File: src/rtl/fb_pkg.sv
// Frame-buffer arbiter shared defaults and the read-return owner encoding.
package fb_pkg;

  localparam int FB_AW         = 18;
  localparam int FB_DW         = 8;
  localparam int FB_STARVE_MAX = 15;

  typedef enum logic {
    OWN_VID = 1'b0,
    OWN_CPU = 1'b1
  } owner_e;

endpackage

File: src/rtl/fb_rd_pipe.sv
// Read-return tag/data pipeline: a read issued in cycle T returns registered data with a one-cycle rvalid at T+2.
// No backpressure: returns are steered to their owner and never collide, since at most one read issues per cycle.
module fb_rd_pipe
  import fb_pkg::*;
#(
  parameter int DW = FB_DW
) (
  input  logic          clk,
  input  logic          reset,
  input  logic          issue_vld,
  input  logic          issue_cpu,
  input  logic [DW-1:0] mem_rdata,
  output logic          vid_rvalid,
  output logic [DW-1:0] vid_rdata,
  output logic          cpu_rvalid,
  output logic [DW-1:0] cpu_rdata
);

  logic   s1_vld;
  owner_e s1_own;
  logic   s1_vid;
  logic   s1_cpu;

  assign s1_vid = s1_vld && (s1_own == OWN_VID);
  assign s1_cpu = s1_vld && (s1_own == OWN_CPU);

  // Stage 1 lines up with the RAM's registered output; stage 2 is the rvalid/rdata register.
  always_ff @(posedge clk or negedge reset) begin
    if (!reset) begin
      s1_vld     <= 1'b0;
      s1_own     <= OWN_VID;
      vid_rvalid <= 1'b0;
      cpu_rvalid <= 1'b0;
      vid_rdata  <= '0;
      cpu_rdata  <= '0;
    end else begin
      s1_vld     <= issue_vld;
      s1_own     <= issue_cpu ? OWN_CPU : OWN_VID;
      vid_rvalid <= s1_vid;
      cpu_rvalid <= s1_cpu;
      if (s1_vid) vid_rdata <= mem_rdata;
      if (s1_cpu) cpu_rdata <= mem_rdata;
    end
  end

endmodule

File: src/rtl/fb_arbiter.sv
// Single-port frame-memory arbiter between video fetch and CPU; grants are combinational, reads return at grant+2.
// Requesters hold their request until granted; nothing is buffered, and the CPU is forced through after STARVE_MAX waits.
module fb_arbiter
  import fb_pkg::*;
#(
  parameter int AW         = FB_AW,
  parameter int DW         = FB_DW,
  parameter int STARVE_MAX = FB_STARVE_MAX
) (
  input  logic          clk,
  input  logic          reset,
  input  logic          vid_req,
  input  logic [AW-1:0] vid_addr,
  output logic          vid_gnt,
  output logic [DW-1:0] vid_rdata,
  output logic          vid_rvalid,
  input  logic          blank_b,
  input  logic          cpu_req,
  input  logic          cpu_we,
  input  logic [AW-1:0] cpu_addr,
  input  logic [DW-1:0] cpu_wdata,
  output logic          cpu_gnt,
  output logic [DW-1:0] cpu_rdata,
  output logic          cpu_rvalid,
  output logic [AW-1:0] mem_addr,
  output logic [DW-1:0] mem_wdata,
  output logic          mem_we,
  input  logic [DW-1:0] mem_rdata
);

  localparam logic [3:0] STARVE_LIM = 4'(STARVE_MAX);

  logic [3:0] starve_cnt;
  logic       starve_hit;
  logic       cpu_first;

  assign starve_hit = (starve_cnt == STARVE_LIM);
  // CPU wins when starved, during blanking, or when video is not asking.
  assign cpu_first  = starve_hit || !blank_b || !vid_req;

  // Grants are gated by reset so every output reads zero while reset is held.
  assign cpu_gnt = reset && cpu_req && cpu_first;
  assign vid_gnt = reset && vid_req && !cpu_gnt;

  assign mem_addr  = cpu_gnt ? cpu_addr : (vid_gnt ? vid_addr : '0);
  assign mem_wdata = cpu_gnt ? cpu_wdata : '0;
  assign mem_we    = cpu_gnt && cpu_we;

  always_ff @(posedge clk or negedge reset) begin
    if (!reset) begin
      starve_cnt <= '0;
    end else if (!cpu_req || cpu_gnt) begin
      starve_cnt <= '0;
    end else if (!starve_hit) begin
      starve_cnt <= starve_cnt + 4'd1;
    end
  end

  fb_rd_pipe #(
    .DW(DW)
  ) u_rd_pipe (
    .clk        (clk),
    .reset      (reset),
    .issue_vld  (vid_gnt || (cpu_gnt && !cpu_we)),
    .issue_cpu  (cpu_gnt),
    .mem_rdata  (mem_rdata),
    .vid_rvalid (vid_rvalid),
    .vid_rdata  (vid_rdata),
    .cpu_rvalid (cpu_rvalid),
    .cpu_rdata  (cpu_rdata)
  );

endmodule

File: config.mk
export PLATFORM = ihp-sg13g2
export DESIGN_NAME = fb_arbiter
export DESIGN_NICKNAME = d
export VERILOG_FILES = /design/src/rtl/fb_pkg.sv /design/src/rtl/fb_rd_pipe.sv /design/src/rtl/fb_arbiter.sv
export SDC_FILE = /design/constraint.sdc
export NUM_CORES = 1
export LEC_CHECK = 0
export BUFFER_PORTS_ARGS = -buffer_cell sg13g2_buf_2
export CAP_MARGIN = 0
export CORE_UTILIZATION = 49
export CTS_BUF_LIST = sg13g2_buf_4
export CTS_CLUSTER_DIAMETER = 200
export DETAILED_ROUTE_END_ITERATION = 6
export GPL_ROUTABILITY_DRIVEN = 1
export PLACE_DENSITY = 0.9
export SLEW_MARGIN = 0
export SYNTH_ARGS = -nofsm -noshare
export SYNTH_HDL_FRONTEND = slang
export SYNTH_SLANG_ARGS = --single-unit
File: constraint.sdc
create_clock -name clk -period 1.9 [get_ports clk]
set_input_delay 0.38 -clock clk [delete_from_list [all_inputs] [get_ports clk]]
set_output_delay 0.38 -clock clk [all_outputs]
set_load 0.005 [all_outputs]
==> flow_summary_export.csv, run 1 <==
group,metric,value,unit
outcome,status,"completed",
setup_path,rr_endpoint,"starve_cnt[2]",
clock_network,holdBufCountCts,0,
clock_network,post-cts-setup-buffers,0,
hold_path,worstHoldStart,"u_rd_pipe.vid_rdata[6]",
floorplanning,die_x,107,um
pwr,p_per_area,344,mW/mm2
global_routing,gr-total-overflow,0,
sta,finalMaxSlewViolations,0,
clock_network,clk_pin_slew,0.04,ns
floorplanning,die_y,107,um
sta,drv_fanout,0,
setup_path,crit_path_end,"mem_addr[12]",
place,io_buffers,104,
detailed_routing,ant_nets,0,
pwr,ir_drop,1.35,mV
sta,finalHoldViolations,0,
setup_path,r2r_start,"starve_cnt[1]",
global_routing,track_usage,0.0800,
detailed_routing,dr.first_iter.drc_count,47,
setup_path,rrSetupSlack,0.84,ns
setup_path,crit_path_end_kind,"primary output",
floorplanning,core,0.00490,mm2
yosys,synth-main-ff-cell,"dfrbpq_1",
detailed_routing,num_vias,1476,
floorplanning,row_count,18,
clock_network,cts_tree,"built",
yosys,synth_nets,206,
final_layout,area_growth,39.6,%
detailed_routing,drc,0,
sta,setup_viol,0,
sta,fmax,0.592,GHz
setup_path,critPathArrivalTime,1.31,ns
setup_path,critPathLaunchType,"input pin",
final_layout,nets,326,
setup_path,worstPathMaxFanout,8,
clock_network,clockRootBuffer,"buf_4",
global_routing,grt_max_degree,9,
setup_path,setup.worst_path.start,"reset",
hold_path,hp-class,"reg -> reg",
job,drv_cap,0,
floorplanning,taps,0,
global_routing,antenna_found_initial,0,
global_routing,grt_pass1_wl,10200,um
sta,fin_hold_ws,0.321,ns
clock_network,cts_buffers,5,
detailed_routing,dr.pass1.iters,4,
yosys,avgSynthCellArea,17.4,um2
floorplanning,num_io_pins,105,
yosys,syn_area,0.00257,mm2
final_layout,num-fill-cells,225,
sta,period_share,0.888,
global_routing,grt_pass1_vias,1518,
yosys,synth-seq-area-share,0.457,
yosys,ys_ff_latch,24,
setup_path,criticalPathCategory,"in -> out",
setup_path,path_common_cell,"buf_2",
final_layout,num_antenna_cells,0,
sta,rsz0062_at_grt,"no",
clock_network,clock_sinks,24,
sta,fin_tns_setup,0,ns
sta,skew,0.00319,ns
detailed_routing,drt_wl_total,6830,um
place,dpl.hpwl,5830,um
setup_path,critPathRequiredTime,1.52,ns
clock_network,htreeDepth,2,
setup_path,reg2reg_depth,5,
setup_path,cp_cell_sequence,"buf_2, and2_1, a221oi_1, buf_2, a21o_1, buf_2",
floorplanning,dieArea,0.0115,mm2
place,gp_congestion,0.597,
floorplanning,initial_core_util,0.525,
sta,relSlewSlack,0.855,
yosys,ys_warn_count,1,
clock_network,post_cts_resized,0,
detailed_routing,vias_per_cell,5.55,
clock_network,cts_buffer_depth,2,
setup_path,slowest_delay,0.32,ns
yosys,syn_inst,148,
pwr,p_leak,0.108,uW
sta,worst_pin_slew,0.364,ns
final_layout,drive_above_1_share,0.417,
yosys,synth_cell_types,19,
sta,period_needed,1.69,ns
detailed_routing,routedWlPerCell,25.7,um
setup_path,crit_path_top_delay_cell,"a221oi_1",
clock_network,clock_latency,0.19,ns
worst min-delay path by stage:
stage	endpoint	slack, ns	cells after the start
finish	u_rd_pipe.vid_rdata[6]	0.32	1
global route	u_rd_pipe.vid_rdata[6]	0.33	1
CTS	u_rd_pipe.vid_rdata[6]	0.32	1
detailed placement	u_rd_pipe.vid_rdata[6]	0.31	1
global placement	u_rd_pipe.vid_rdata[7]	0.31	1
floorplan	u_rd_pipe.vid_rdata[0]	0.31	1
synthesized netlist by cell type, types with 2 or more instances:
master    count  area, um2
buf_1         8       58.1
and4_1        3       43.5
a21oi_1      19        172
inv_1         5       27.2
nand2_1       6       43.5
nand3_1      21        191
buf_8         3       70.8
and2_1       11       99.8
dfrbpq_1     24       1180
buf_4         2       29.0
a21o_1       20        254
mux2_1       16        290
a221oi_1      3       43.5
nand4_1       2       21.8
cells by family after synthesis:
kind of cell           Yosys count  share of synthesized area
AO/OA/AOI/OAI                   44                      0.192
buffers and inverters           19                     0.0755
flip-flops                      24                      0.457
multiplexers                    16                      0.113
AND/OR/NAND/NOR                 45                      0.162
report_power, final:
part,total (uW),internal [uW],switching (uW)
registers,800,774,26.3
clock network,195,96.9,98.5
logic,238,142,95.4
total,1230,1010,220
critical path: cells and delay by family:
kind / cells / cell delay [ns]
AOI/OAI and AO/OA: 2 / 0.45
and+or+nand+nor: 1 / 0.09
buffers and inverters: 3 / 0.38
cells in the final DEF (no fill, tap or decap):
master,instances
dfrbpq_1,24
nand3_1,21
o21ai_1,1
a21oi_1,19
mux2_1,16
a21oi_2,1
a221oi_1,3
nor2b_1,1
or2_1,1
buf_4,5
nand2_1,6
and4_1,3
and2_1,11
inv_1,5
buf_1,22
buf_2,105
a21o_1,20
nand4_1,2
registers in the layout, summed over array words and instances, names as in the netlist:
register / flops
u_rd_pipe.cpu_rdata: 8
u_rd_pipe.vid_rdata: 8
starve_cnt: 4
u_rd_pipe.cpu_rvalid: 1
u_rd_pipe.s1_own: 1
u_rd_pipe.s1_vld: 1
u_rd_pipe.vid_rvalid: 1
area by class of cell:
class	instances	area, um2	share of cell area
Multi-Input combinational cell	105	1200	0.335
Timing Repair Buffer	127	1110	0.310
Sequential cell	24	1180	0.328
Clock buffer	5	72.6	0.0202
Inverter	5	27.2	0.00758
metrics by stage:
step / instance area [um2] / util / total power [uW] / cells / setup WS, ns
CTS: 3590 / 0.733 / 1240 / 266 / 0.224
detailed placement: 3520 / 0.718 / 1050 / 261 / 0.232
global placement: 3520 / 0.718 / 1040 / 261 / 0.274
floorplan: 2570 / - / 901 / 148 / 0.544
finish: 3590 / 0.733 / 1230 / 266 / 0.212
global route: 3590 / 0.733 / 1280 / 266 / 0.138
metal layers:
metal | track usage | wire length [um]
Metal5 | 0 | 0
Metal4 | 0.000426 | 38
Metal3 | 0.131 | 3170
Metal2 | 0.196 | 3620
Power figures use the tool's default switching activity.
==> run 2, diff against run 1 <==
ABC_AREA = 1   (was unset)
CORE_UTILIZATION = 47   (was 49)
CTS_CLUSTER_SIZE = 7   (was unset)
PLACE_DENSITY = 0.89   (was 0.9)
==> run 2 against run 1 <==
Die area down 4.5%. Sequential share of layout area up 2.3 points. Worst hold slack worse by 0.029 ns. Area after synthesis down 11%. Clock-buffer cell count unchanged. Sequential power up 1%. Critical path type is now reg -> out.
==> flow_summary_export.csv, run 2 <==
group,metric,value,unit
detailed_routing,metal3RoutedLength,3120,um
global_routing,antenna_found_initial,0,
clock_network,clock_latency,0.19,ns
final_layout,multiInputGateArea,960,um2
final_layout,layout_commonest_cell,"buf_2",
clock_network,cts_buffer_depth,2,
clock_network,clockRootBuffer,"buf_4",
floorplanning,row_count,18,
floorplanning,taps,0,
place,dpl.hpwl,5280,um
floorplanning,core,0.00474,mm2
detailed_routing,dr.pass1.iters,4,
final_layout,seqCellArea,0.00118,mm2
final_layout,utilization,0.708,
setup_path,critPathRequiredTime,1.52,ns
yosys,synth.most_common_cell,"nand2_1",
job,drv_cap,0,
sta,period_share,0.871,
yosys,synth_nets,218,
outcome,status,"completed",
pwr,p_per_area,367,mW/mm2
setup_path,worstPathMaxFanout,8,
floorplanning,dieArea,0.0110,mm2
global_routing,track_usage,0.0794,
sta,finalHoldViolations,0,
detailed_routing,route.layer.metal2.wl,2860,um
yosys,synthTopCellsByArea,"dfrbpq_1 51%, nand2_1 16%, nand3_1 7.1%",
sta,relSlewSlack,0.918,
global_routing,grt_max_degree,9,
yosys,syn_area,0.00230,mm2
yosys,synth-main-ff-cell,"dfrbpq_1",
detailed_routing,ant_nets,0,
sta,setup_viol,0,
sta,setup_ws,0.246,ns
yosys,avgSynthCellArea,14.4,um2
yosys,yosys.area.top_type,"dfrbpq_1",
clock_network,htreeDepth,2,
pwr,ir_drop,2.31,mV
pwr,power,1230,uW
detailed_routing,drc,0,
sta,skew,0.00124,ns
final_layout,num_antenna_cells,0,
final_layout,nets,338,
final_layout,final_cell_mix,"105 x buf_2, 50 x nand2_1, 24 x dfrbpq_1, 18 x nand3_1, 15 x buf_1",
sta,fin_tns_setup,0,ns
detailed_routing,num_vias,1316,
sta,finalMaxSlewViolations,0,
setup_path,criticalPathCategory,"reg -> out",
yosys,yosysTopAreaCellShare,0.511,
yosys,ys_ff_latch,24,
clock_network,clk_pin_slew,0.04,ns
floorplanning,initial_core_util,0.486,
yosys,synth_cell_types,17,
detailed_routing,dr.first_iter.drc_count,62,
clock_network,cts_buffers,5,
clock_network,post-cts-setup-buffers,0,
hold_path,hp-class,"reg -> reg",
detailed_routing,vias_per_cell,4.73,
final_layout,drive_above_1_share,0.421,
yosys,syn_inst,160,
yosys,synthTopCellsByCount,"50 x nand2_1, 24 x dfrbpq_1, 18 x nand3_1, 13 x inv_1, 11 x a21oi_1",
setup_path,critPathArrivalTime,1.27,ns
setup_path,crit_path_end_kind,"primary output",
detailed_routing,wl_metal4,16,um
floorplanning,die_x,105,um
floorplanning,num_io_pins,105,
clock_network,clock_sinks,24,
sta,fmax,0.605,GHz
global_routing,grt_pass1_vias,1453,
detailed_routing,drt_wl_total,5990,um
clock_network,holdBufCountCts,0,
yosys,synth-seq-area-share,0.511,
floorplanning,die_y,105,um
sta,rsz0062_at_grt,"no",
pwr,p_leak,0.107,uW
detailed_routing,routedWlPerCell,21.5,um
place,io_buffers,104,
final_layout,area_growth,45.7,%
sta,period_needed,1.65,ns
global_routing,grt_pass1_wl,9410,um
place,pre_cts_ws,0.327,ns
yosys,ys_warn_count,1,
sta,worst_pin_slew,0.205,ns
final_layout,num-fill-cells,243,
place,gp_congestion,0.606,
clock_network,cts_tree,"built",
final_layout,reg_top3,"u_rd_pipe.cpu_rdata: 8 flops, u_rd_pipe.vid_rdata: 8 flops, starve_cnt: 4 flops",
setup_path,critPathLaunchType,"flop",
global_routing,gr-total-overflow,0,
sta,drv_fanout,0,
clock_network,post_cts_resized,0,
## run 2: changes by cell type in the layout (fill, tap and decap cells not counted), sizes merged, moves of 7 or more
cell   delta
nand2    +48
a21o     -20
mux2     -16
and2     -11
nor2     +10
nor2b    +10
a21oi     -9
inv       +9
o21ai     +8
buf       -7
## run 2: routing by layer
layer   global-route usage  vias up  share of wire
Metal2               0.184      550           0.48
Metal4                   0        0         0.0027
Metal5                   0        -              0
Metal3               0.139        5           0.52
Metal1                   -      761              -
## run 2: metrics by stage
stage          hold WS (ns)  instance area [um2]  std cells
2_1_floorplan         0.276                 2300        160
3_5_place_dp          0.282                 3280        273
4_1_cts               0.295                 3350        278
5_1_grt               0.308                 3350        278
3_3_place_gp          0.276                 3280        273
6_report              0.293                 3350        278
## run 2: cells by family after synthesis
kind of cell | share of synthesized area
compound gates | 0.0789
simple gates | 0.326
flops | 0.511
buf+inv | 0.0718
xor+xnor | 0.0126
## run 2: worst paths after layout
kind | slack (ns) | cells past startpoint | start | end
max | 0.25 | 10 | starve_cnt[0] | mem_addr[15]
min | 0.29 | 2 | u_rd_pipe.cpu_rdata[1] | u_rd_pipe.cpu_rdata[1]
max reg2reg | 0.83 | 9 | starve_cnt[0] | u_rd_pipe.s1_vld
max in group asynchronous | 1.04 | 3 | reset | u_rd_pipe.cpu_rdata[6]
min in group asynchronous | 0.39 | 1 | reset | starve_cnt[3]
min reg2reg | 0.29 | 2 | u_rd_pipe.cpu_rdata[1] | u_rd_pipe.cpu_rdata[1]
## run 2: report_power, final
part           switching, uW  internal (uW)
clock                   95.3           96.7
sequential              28.3            782
combinational            102            125
total                    226           1000
## run 2: worst max-delay path, cell delays in order, from the launching register on
cell and delay, ns:
dfrbpq_1 0.21, nand2_2 0.08, nor2b_2 0.07, nand2_2 0.08
nand2_1 0.05, nand2_2 0.10, buf_2 0.14, buf_1 0.15
nand3_1 0.07, nand2_1 0.05, buf_2 0.08
## run 2: cell type report
class	count	share of cell area
Sequential cell	24	0.351
Clock buffer	5	0.0217
Timing Repair Buffer	120	0.317
Multi-Input combinational cell	115	0.286
Inverter	14	0.0244
